File: src/rtl/pc_fetch_ctrl.sv
// PC sequencer and fetch controller (BOOT/FETCH/HOLD/FLUSH); PC_MISALIGN_TRAP_EN traps misaligned redirects.
// Latency: instruction presented to decode 1 cycle after imem_ack; one BOOT cycle after reset.
// Backpressure: a single held instruction; no new fetch is issued until decode accepts it or a redirect hits.
module pc_fetch_ctrl #(
  parameter logic [31:0] RESET_PC = 32'h0000_0000,
  parameter logic [31:0] TRAP_VEC = 32'h0000_0100
) (
  input  logic        clk,
  input  logic        rst_n,
  input  logic        br_taken,
  input  logic        jump,
  input  logic [31:0] target,
  output logic        imem_req,
  output logic [31:0] imem_addr,
  input  logic        imem_ack,
  input  logic [31:0] imem_rdata,
  output logic        instr_valid,
  input  logic        instr_ready,
  output logic [31:0] instr,
  output logic [31:0] instr_pc,
  output logic        misalign_trap
);

`ifdef PC_MISALIGN_TRAP_EN
  localparam logic TRAP_EN = 1'b1;
`else
  localparam logic TRAP_EN = 1'b0;
`endif

  typedef enum logic [1:0] {BOOT, FETCH, HOLD, FLUSH} state_t;

  state_t      state, state_nxt;
  logic [31:0] pc, pc_nxt;
  logic [31:0] flush_addr, flush_addr_nxt;
  logic [31:0] instr_nxt, instr_pc_nxt;
  logic        instr_valid_nxt, trap_nxt;
  logic        redirect, redir_trap;
  logic [31:0] redir_pc;

  assign redirect = br_taken | jump;

  // Without the trap feature the low target bits are simply dropped.
  assign redir_trap = TRAP_EN & (target[1:0] != 2'b00);
  assign redir_pc   = redir_trap ? TRAP_VEC : (target & 32'hFFFF_FFFC);

  // The abandoned fetch must keep its address on the bus until it is acked.
  assign imem_req  = (state == FETCH) || (state == FLUSH);
  assign imem_addr = (state == FLUSH) ? flush_addr : pc;

  always_comb begin
    state_nxt       = state;
    pc_nxt          = pc;
    flush_addr_nxt  = flush_addr;
    instr_nxt       = instr;
    instr_pc_nxt    = instr_pc;
    instr_valid_nxt = instr_valid;
    trap_nxt        = 1'b0;
    case (state)
      BOOT: state_nxt = FETCH;
      FETCH: begin
        if (redirect) begin
          pc_nxt   = redir_pc;
          trap_nxt = redir_trap;
          if (!imem_ack) begin
            flush_addr_nxt = pc;
            state_nxt      = FLUSH;
          end
        end else if (imem_ack) begin
          instr_nxt       = imem_rdata;
          instr_pc_nxt    = pc;
          instr_valid_nxt = 1'b1;
          pc_nxt          = pc + 32'd4;
          state_nxt       = HOLD;
        end
      end
      HOLD: begin
        if (redirect) begin
          instr_valid_nxt = 1'b0;
          pc_nxt          = redir_pc;
          trap_nxt        = redir_trap;
          state_nxt       = FETCH;
        end else if (instr_valid && instr_ready) begin
          instr_valid_nxt = 1'b0;
          state_nxt       = FETCH;
        end
      end
      FLUSH: begin
        if (redirect) begin
          pc_nxt   = redir_pc;
          trap_nxt = redir_trap;
        end
        if (imem_ack) state_nxt = FETCH;
      end
      default: state_nxt = BOOT;
    endcase
  end

  always_ff @(posedge clk) begin
    if (!rst_n) begin
      state         <= BOOT;
      pc            <= RESET_PC;
      flush_addr    <= RESET_PC;
      instr         <= 32'd0;
      instr_pc      <= 32'd0;
      instr_valid   <= 1'b0;
      misalign_trap <= 1'b0;
    end else begin
      state         <= state_nxt;
      pc            <= pc_nxt;
      flush_addr    <= flush_addr_nxt;
      instr         <= instr_nxt;
      instr_pc      <= instr_pc_nxt;
      instr_valid   <= instr_valid_nxt;
      misalign_trap <= trap_nxt;
    end
  end

endmodule

File: config.mk
export PLATFORM = ihp-sg13g2
export DESIGN_NAME = pc_fetch_ctrl
export DESIGN_NICKNAME = d
export VERILOG_FILES = /design/src/rtl/pc_fetch_ctrl.sv
export SDC_FILE = /design/constraint.sdc
export NUM_CORES = 1
export LEC_CHECK = 0
export ABC_AREA = 1
export CAP_MARGIN = 30
export CORE_ASPECT_RATIO = 1.25
export CORE_MARGIN = 25
export CORE_UTILIZATION = 35
export CTS_CLUSTER_SIZE = 6
export DETAILED_ROUTE_END_ITERATION = 7
export DONT_BUFFER_PORTS = 1
export GPL_ROUTABILITY_DRIVEN = 0
export PLACE_DENSITY_LB_ADDON = 0.3
export SLEW_MARGIN = 25
export SYNTH_ARGS = -nofsm -noshare
export SYNTH_HDL_FRONTEND = slang
export SYNTH_SLANG_ARGS = --single-unit
File: constraint.sdc
create_clock -name clk -period 2.5 [get_ports clk]
set_input_delay 0.5 -clock clk [delete_from_list [all_inputs] [get_ports clk]]
set_output_delay 0.5 -clock clk [all_outputs]
set_load 0.02 [all_outputs]
==> results.json, run 1 <==
{
  "worstPathCellList": "nand2_2 > nor3_2 > nand4_1 > nor3_2 > nand4_1 > nor3_2 > nand3_1 > nor3_2 > buf_1 > nand2_2 > nor2_2 > nand2b_2 > and2_1 > o21ai_1 > nand2b_1 > a21oi_1",
  "synth_ff_type": "dfrbpq_1",
  "synth.largest_area_cell": "dfrbpq_1",
  "cellPowerDensity_nw_per_um2": 430,
  "final_common_cell": "o21ai_1",
  "hold_path_class": "in -> reg",
  "worstSetupEndpointType": "register",
  "n_tap_cell": 0,
  "cts_num_sinks": 125,
  "cts-root-buf": "buf_8",
  "cts_max_path_buffers": 3,
  "layout_min_cycle_time_ns": 2.23,
  "synth_area_leaders": "dfrbpq_1 53%, o21ai_1 12%, a21oi_1 10%, inv_1 5.7%, nand2_1 4.6%",
  "synth.top_cell.area_share_pct": 53.4,
  "synth_mux_area_share_pct": 0,
  "seq_area_frac_synth_pct": 53.4,
  "setup_viol": 0,
  "worst-path-max-fanout": 5,
  "die_x_um": 212,
  "cpPeakStageDelay_ns": 0.24,
  "timing.final.crit_share_pct": 89.1,
  "drt_iter0_drc": 277,
  "routed_via_density": 5.53,
  "initial_core_util_pct": 35.5,
  "synth-compound-area-share_pct": 25.6,
  "num_vias": 5218,
  "path_clk_slew_ns": 0.02,
  "min_path_cells": 2,
  "place_hpwl_um": 20200,
  "start_kind": "register",
  "crit_required_ns": 2.75,
  "fin_ws_ns": 0.272,
  "io_pins": 169,
  "crit_arrival_ns": 2.47,
  "grt.overflow.total": 0,
  "cpMostUsedCell": "nor3_2",
  "num_rows": 53,
  "hold_viol": 0,
  "cp_slowest_cell": "dfrbpq_1",
  "path_class": "reg -> reg",
  "fmax_mhz": 449,
  "yosys.area_share.simple_pct": 8.88,
  "cap_violations": 0,
  "power.leakage_nw": 1210,
  "grt_pass1_vias": 5174,
  "finish.utilization_pct": 43.0,
  "preCtsSetupSlack_ns": 0.187,
  "worst_slew_pin_slew_ns": 0.371,
  "diodes": 0,
  "drv_fanout": 1,
  "dieArea_sq_um": 53400,
  "fin_tns_setup_ns": 0,
  "ant_nets": 0,
  "grt_max_degree": 95,
  "grt_usage_pct": 6.51,
  "layout_common_cells": "156 x o21ai_1, 127 x a21oi_1, 125 x dfrbpq_1, 125 x tiehi, 122 x inv_1",
  "layout-drive-gt1-share_pct": 6.89,
  "synth_cell_types": 29,
  "insertion_delay_ns": 0.37,
  "hold_ws_ns": 0.230,
  "cts_tree": "done",
  "syn2layout_area_growth_pct": 21.2,
  "place_inst": 888,
  "clock_skew_ns": 0.0102,
  "synth.cell_area_sq_um": 11500,
  "synth_area_per_cell_sq_um": 15.0,
  "grt_pass1_wl_um": 38600,
  "synth_comb_area_leader": "compound AO/OA/AOI/OAI gates",
  "ys_warn_count": 1,
  "wl_metal2_um": 13500,
  "failed_checks": "max-fanout violations",
  "io_buffer_count": 0,
  "fin_cells": 943,
  "slew_headroom_pct": 85.2,
  "vdd_ir_drop_max_mv": 10.6,
  "numCtsBuffers": 49,
  "syn_inst": 764,
  "synth_seq_cells": 125,
  "maxSlewViolCount": 0,
  "dieHeight_um": 252,
  "htree_levels": 5,
  "firstDrtPassIters": 5,
  "drc": 0,
  "metal3_length_um": 11900,
  "wl_per_cell_um": 27.8,
  "wl_um": 26200,
  "fin_nets": 1012,
  "core_sq_um": 32300,
  "antenna_found_initial": 0,
  "synth_xor_area_share_pct": 1.52,
  "wl_metal4_um": 790,
  "status": "finished with violations",
  "r2r_cells": 16
}
layout make-up:
type	count	area, sq um
clock buffers	49	1500
clock inverters	3	16.3
fillers	2024	18400
inverters	120	655
multi-input cells	445	4130
flip-flops and latches	125	6120
tie cells	130	943
repair buffers	71	521
cells in the mapped netlist (2+ instances only):
cell type / number
nand2_2: 2
xor2_1: 4
nand3_1: 9
nand2_1: 72
nor2_1: 12
a21oi_1: 127
xnor2_1: 8
nor2b_1: 2
dfrbpq_1: 125
buf_2: 3
nor3_2: 5
o21ai_1: 156
a221oi_1: 7
nand4_1: 2
nand2b_2: 2
nor3_1: 2
a21oi_2: 2
buf_1: 68
nand2b_1: 10
a21o_1: 19
inv_1: 119
cell families after synthesis:
logic type	Yosys count
AOI/OAI and AO/OA	311
buffers and inverters	192
DFF	125
and+or+nand+nor	122
xor gates and xnor gates	12
other	2
power by group:
group / internal, mW / switching (mW) / total (mW)
sequential: 2.86 / 0.0965 / 2.96
clock: 1.90 / 0.769 / 2.67
combinational: 0.107 / 0.240 / 0.347
total: 4.87 / 1.11 / 5.97
final timing paths:
kind | end | startpoint | slack [ns]
setup / recovery | pc[29] | pc[3] | 0.27
hold / removal | instr[31] | rst_n | 0.23
setup reg to reg | pc[29] | pc[3] | 0.27
hold reg to reg | flush_addr[5] | flush_addr[5] | 0.29
critical path: cells and delay by family, from the launching register on:
| kind | cells | cell delay (ns) |
|---|---|---|
| buf+inv | 1 | 0.11 |
| flops | 1 | 0.24 |
| simple gates | 13 | 1.61 |
| compound gates | 2 | 0.15 |
layer usage:
metal	up-vias	track usage [%]	share of wire [%]
Metal4	0	0	3.0
Metal5	-	0	0
Metal2	2304	15.9	51
Metal3	79	10.6	46
Metal1	2835	-	-
through the flow:
stage | area, sq um | power [mW]
after floorplan | 12400 | 3.23
after global placement | 12400 | 3.32
after detailed placement | 12400 | 3.33
after CTS | 13900 | 6.02
after global routing | 13900 | 6.19
final | 13900 | 5.97
timing repair:
item | in CTS | in global routing
hold buffers | 0 | 0
setup buffers | 0 | 3
gates resized for setup | 0 | 0
endpoints found under the setup margin | 0 | 3
state kept, by name, indices dropped and copies added, names as in the netlist:
| signal | flops |
|---|---|
| flush_addr | 30 |
| instr | 32 |
| instr_pc | 30 |
| instr_valid | 1 |
| pc | 30 |
| state | 2 |
Power figures use the tool's default switching activity.
==> run 2: changes to the inputs <==
--- a/config.mk
+++ b/config.mk
@@ -5,16 +5,16 @@
 export SDC_FILE = /design/constraint.sdc
 export NUM_CORES = 1
 export LEC_CHECK = 0
-export ABC_AREA = 1
 export CAP_MARGIN = 30
 export CORE_ASPECT_RATIO = 1.25
 export CORE_MARGIN = 25
-export CORE_UTILIZATION = 35
+export CORE_UTILIZATION = 25
 export CTS_CLUSTER_SIZE = 6
 export DETAILED_ROUTE_END_ITERATION = 7
 export DONT_BUFFER_PORTS = 1
 export GPL_ROUTABILITY_DRIVEN = 0
 export PLACE_DENSITY_LB_ADDON = 0.3
+export SKIP_LAST_GASP = 1
 export SLEW_MARGIN = 25
 export SYNTH_ARGS = -nofsm -noshare
 export SYNTH_HDL_FRONTEND = slang
==> results.json, run 2 <==
{
  "status": "finished with violations",
  "failed_checks": "max-fanout violations",
  "power.leakage_nw": 2200,
  "drv_fanout": 1,
  "die_x_um": 249,
  "top_register": "instr",
  "ant_nets": 0,
  "cp_slowest_cell": "dfrbpq_1",
  "io_pins": 169,
  "insertion_delay_ns": 0.37,
  "cap_violations": 0,
  "worstPathCellList": "nand2_1 > buf_4 > buf_2 > mux2_1",
  "synth_area_leaders": "dfrbpq_1 49%, mux2_1 8.5%, a21oi_1 6.5%, nand2_1 6.4%, nand2b_1 2.8%",
  "path_clk_slew_ns": 0.02,
  "metal3_length_um": 14100,
  "wl_per_cell_um": 33.9,
  "largest_register_ffs": 32,
  "cts_resized": 0,
  "wl_metal4_um": 683,
  "hold_viol": 0,
  "vdd_ir_drop_max_mv": 8.52,
  "timing.final.crit_share_pct": 83.6,
  "rsz0062_at_grt": "false",
  "fin_tns_setup_ns": 0,
  "wl_metal2_um": 16400,
  "crit_required_ns": 2.00,
  "synth_seq_cells": 125,
  "critical-path-top-delay-family": "buffers and inverters",
  "synth.cell_area_sq_um": 12400,
  "fin_nets": 988,
  "wl_um": 31200,
  "n_tap_cell": 0,
  "grt.overflow.total": 0,
  "cts_num_sinks": 125,
  "synthTopCellsByCount": "125 x dfrbpq_1, 109 x nand2_1, 89 x a21oi_1, 58 x mux2_1, 40 x buf_1",
  "dieHeight_um": 299,
  "start_kind": "register",
  "maxSlewViolCount": 0,
  "io_buffer_count": 0,
  "drt_iter0_drc": 306,
  "synth.most_common_cell": "dfrbpq_1",
  "cpPeakStageDelay_ns": 0.33,
  "antenna_found_initial": 0,
  "setup_viol": 0,
  "numCtsBuffers": 49,
  "slew_headroom_pct": 78.4,
  "fin_cells": 919,
  "ys_warn_count": 1,
  "cts_tree": "done",
  "cts_setup_buffers": 0,
  "cts_max_path_buffers": 3,
  "clock_skew_ns": 0.0103,
  "path_class": "reg -> out",
  "synth.largest_area_cell": "dfrbpq_1",
  "worstSetupEndpointType": "output port",
  "holdBufCountCts": 0,
  "place_inst": 867,
  "postPlaceCellArea_sq_um": 13000,
  "cts-root-buf": "buf_8",
  "cellPowerDensity_nw_per_um2": 406,
  "layout_common_cells": "125 x dfrbpq_1, 125 x tiehi, 109 x nand2_1, 89 x a21oi_1, 77 x buf_1",
  "syn_inst": 744,
  "core_sq_um": 48800,
  "synth.top_cell.area_share_pct": 49.4,
  "place_hpwl_um": 24100,
  "htree_levels": 5,
  "final_area_sq_um": 14500,
  "crit_arrival_ns": 1.59,
  "num_vias": 5501,
  "grt_usage_pct": 5.61,
  "seq_area_frac_synth_pct": 49.4,
  "finish.utilization_pct": 29.7,
  "grt_max_degree": 52,
  "dieArea_sq_um": 74500,
  "r2r_slack_ns": 0.81,
  "routed_via_density": 5.99,
  "hold_path_class": "in -> reg",
  "layout_min_cycle_time_ns": 2.09,
  "initial_core_util_pct": 25.4,
  "worst-path-max-fanout": 8,
  "synth_ff_type": "dfrbpq_1",
  "layout-drive-gt1-share_pct": 6.96,
  "firstDrtPassIters": 4,
  "syn2layout_area_growth_pct": 16.9,
  "grt_pass1_vias": 5540,
  "worst_slew_pin_slew_ns": 0.543,
  "drc": 0,
  "grt_pass1_wl_um": 45200,
  "fmax_mhz": 478,
  "highest_layer": "Metal5",
  "diodes": 0,
  "synth_area_per_cell_sq_um": 16.7,
  "synth_cell_types": 35,
  "num_rows": 65,
  "critPathBufInv": 2
}
[run 2: cell count changes in the layout (fill, tap and decap cells not counted), moves of 22 or more]
cell	delta
a21oi_1	-38
and2_1	+33
nand2b_1	+28
nand2_1	+37
o21ai_1	-126
nand3_1	+24
inv_1	-109
mux2_1	+58
nand4_1	+22
[run 2: metrics by stage]
stage | worst slack [ns] | total power [mW] | hold WS [ns]
global route | 0.220 | 6.09 | 0.184
floorplan | 1.16 | 3.15 | 0.283
CTS | 0.303 | 5.94 | 0.191
detailed placement | 0.591 | 3.19 | 0.296
global placement | 0.617 | 3.19 | 0.292
finish | 0.409 | 5.88 | 0.223
[run 2: report_power, final]
group / total (mW) / switching [mW] / internal [mW]
combinational: 0.306 / 0.196 / 0.110
sequential: 2.86 / 0.0651 / 2.80
clock: 2.71 / 0.810 / 1.90
total: 5.88 / 1.07 / 4.81
[run 2: path summary, 6_finish.rpt]
check	from	to	cells past startpoint
worst max-delay path	state[0]	imem_addr[20]	4
worst min-delay path	rst_n	instr_pc[21]	1
worst max register to register	pc[3]	pc[20]	7
worst min register to register	flush_addr[15]	flush_addr[15]	2
[run 2: cell type report]
class	instances	area, sq um
timing repair buffer	83	619
inverter	10	54.4
multi-input combinational	519	5240
fill	3307	34300
sequential	125	6120
clock buffer	49	1500
clock inverter	3	16.3
tie	130	943
[run 2: routing by layer]
metal / up-vias / GRT usage, %
Metal1: 2861 / -
Metal2: 2526 / 13.8
Metal3: 112 / 9.05
Metal4: 2 / 0
Metal5: - / 0
[run 2: cell families after synthesis]
kind of cell | Yosys count | synth area share [%]
compound gates | 145 | 11.3
flops | 125 | 49.4
mux | 60 | 8.81
buf+inv | 98 | 8.29
other cells | 2 | 0.117
simple gates | 314 | 22.1
==> run 3: changes to the inputs <==
==> constraint.sdc (replaced) <==
create_clock -name clk -period 2.09 [get_ports clk]
set_input_delay 0.418 -clock clk [delete_from_list [all_inputs] [get_ports clk]]
set_output_delay 0.418 -clock clk [all_outputs]
set_load 0.02 [all_outputs]
==> results.json, run 3 (synthesis results as in run 2) <==
{
  "grt_usage_pct": 5.55,
  "wl_per_cell_um": 33.4,
  "core_sq_um": 48800,
  "n_tap_cell": 0,
  "postPlaceCellArea_sq_um": 13000,
  "hold_viol": 0,
  "crit_required_ns": 1.67,
  "hold-path-endpoint": "instr_pc[25]",
  "layout_min_cycle_time_ns": 1.95,
  "drt_iter0_drc": 270,
  "ant_nets": 0,
  "cts_setup_buffers": 0,
  "vdd_ir_drop_max_mv": 5.69,
  "cts_num_sinks": 125,
  "combinationalPowerShare_pct": 5.3,
  "min_path_cells": 1,
  "cellPowerDensity_nw_per_um2": 481,
  "start_kind": "register",
  "layout-drive-gt1-share_pct": 7.03,
  "preCtsSetupSlack_ns": 0.269,
  "place_inst": 873,
  "io_pins": 169,
  "rsz0062_at_grt": "false",
  "hold_path_class": "in -> reg",
  "insertion_delay_ns": 0.37,
  "num_vias": 5492,
  "diodes": 0,
  "routed_via_density": 5.94,
  "initial_core_util_pct": 25.4,
  "grt.overflow.total": 0,
  "drc": 0,
  "cap_violations": 0,
  "dieHeight_um": 299,
  "cts_resized": 0,
  "fmax_mhz": 513,
  "syn2layout_area_growth_pct": 17.3,
  "p_sw_mw": 1.25,
  "num_rows": 65,
  "cts_max_path_buffers": 3,
  "finish.utilization_pct": 29.8,
  "cpMostUsedCell": "buf_1",
  "worstPathCellList": "nand2_1 > buf_1 > buf_1 > mux2_1",
  "fin_nets": 994,
  "path_class": "reg -> out",
  "dieArea_sq_um": 74500,
  "top_register": "instr",
  "path_clk_slew_ns": 0.02,
  "io_buffer_count": 0,
  "grt_pass1_vias": 5577,
  "total_power_mw": 7.00,
  "power_frac_seq_pct": 48.9,
  "cts-root-buf": "buf_8",
  "fin_tns_setup_ns": 0,
  "drv_fanout": 1,
  "largest_register_ffs": 32,
  "holdBufCountCts": 0,
  "final_area_sq_um": 14600,
  "hp-start": "rst_n",
  "cp_slowest_cell": "dfrbpq_1",
  "hold_ws_ns": 0.140,
  "cpPeakStageDelay_ns": 0.34,
  "internal-power_mw": 5.75,
  "swShare_pct": 17.8,
  "fin_cells": 925,
  "wl_um": 30900,
  "htree_levels": 5,
  "fillers": 3251,
  "place_hpwl_um": 24200,
  "clkPwrFrac_pct": 45.8,
  "slew_headroom_pct": 84.0,
  "fin_ws_ns": 0.139,
  "cts_tree": "done",
  "failed_checks": "max-fanout violations",
  "firstDrtPassIters": 4,
  "crit_arrival_ns": 1.53,
  "grt_max_degree": 52,
  "timing.final.crit_share_pct": 93.3,
  "r2r_start": "pc[3]",
  "status": "finished with violations",
  "reg2reg_to": "pc[23]",
  "worst_slew_pin_slew_ns": 0.401,
  "die_x_um": 249,
  "setup_viol": 0,
  "worstSetupEndpointType": "output port",
  "grt_pass1_wl_um": 44800,
  "layout_common_cells": "125 x dfrbpq_1, 125 x tiehi, 109 x nand2_1, 89 x a21oi_1, 82 x buf_1",
  "power.leakage_nw": 2210,
  "clock_skew_ns": 0.00566,
  "numCtsBuffers": 49,
  "worst-path-max-fanout": 8,
  "r2r_cells": 6,
  "antenna_found_initial": 0,
  "r2r_slack_ns": 0.38,
  "maxSlewViolCount": 0
}
run 3: cell types whose count changed in the layout (fill, tap and decap cells not counted):
cell / change
buf_2: +1
buf_8: +1
buf_4: -1
buf_1: +5
run 3: cell type report:
cell class,count,area (sq um),share of cell area [%]
clock buffers,49,1500,10.3
flip-flops and latches,125,6120,42.1
clock inverters,3,16.3,0.112
inverters,10,54.4,0.374
tie cells,130,943,6.48
repair buffers,89,673,4.63
multi-input cells,519,5240,36.0
run 3: worst max path at each step:
stage,startpoint,slack (ns),depth (start not counted),to
finish,state[0],0.14,4,imem_addr[7]
global route,state[0],0.003,4,imem_addr[7]
CTS,state[0],0.08,4,imem_addr[7]
detailed placement,br_taken,0.27,8,instr[7]
global placement,br_taken,0.29,8,instr[2]
floorplan,br_taken,0.83,7,pc[16]
run 3: routing by layer:
layer	vias to the layer above	track usage, %	wire (um)
Metal5	-	0	0
Metal4	0	0	561
Metal3	85	9.07	14100
Metal2	2529	13.6	16200
Metal1	2878	-	-
run 3: power by group through the flow:
| stage | clock [mW] | sequential [mW] | combinational, mW |
|---|---|---|---|
| 6_report | 3.20 | 3.42 | 0.373 |
| 5_1_grt | 3.42 | 3.43 | 0.419 |
| 2_1_floorplan | 0 | 3.40 | 0.361 |
| 4_1_cts | 3.27 | 3.42 | 0.377 |
| 3_3_place_gp | 0 | 3.45 | 0.375 |
| 3_5_place_dp | 0 | 3.45 | 0.376 |
run 3: critical path, delay by kind of cell (launching register included):
kind                   cells  cell delay, ns
buffers and inverters      2            0.38
muxes                      1            0.25
DFF                        1            0.34
and+or+nand+nor            1            0.19
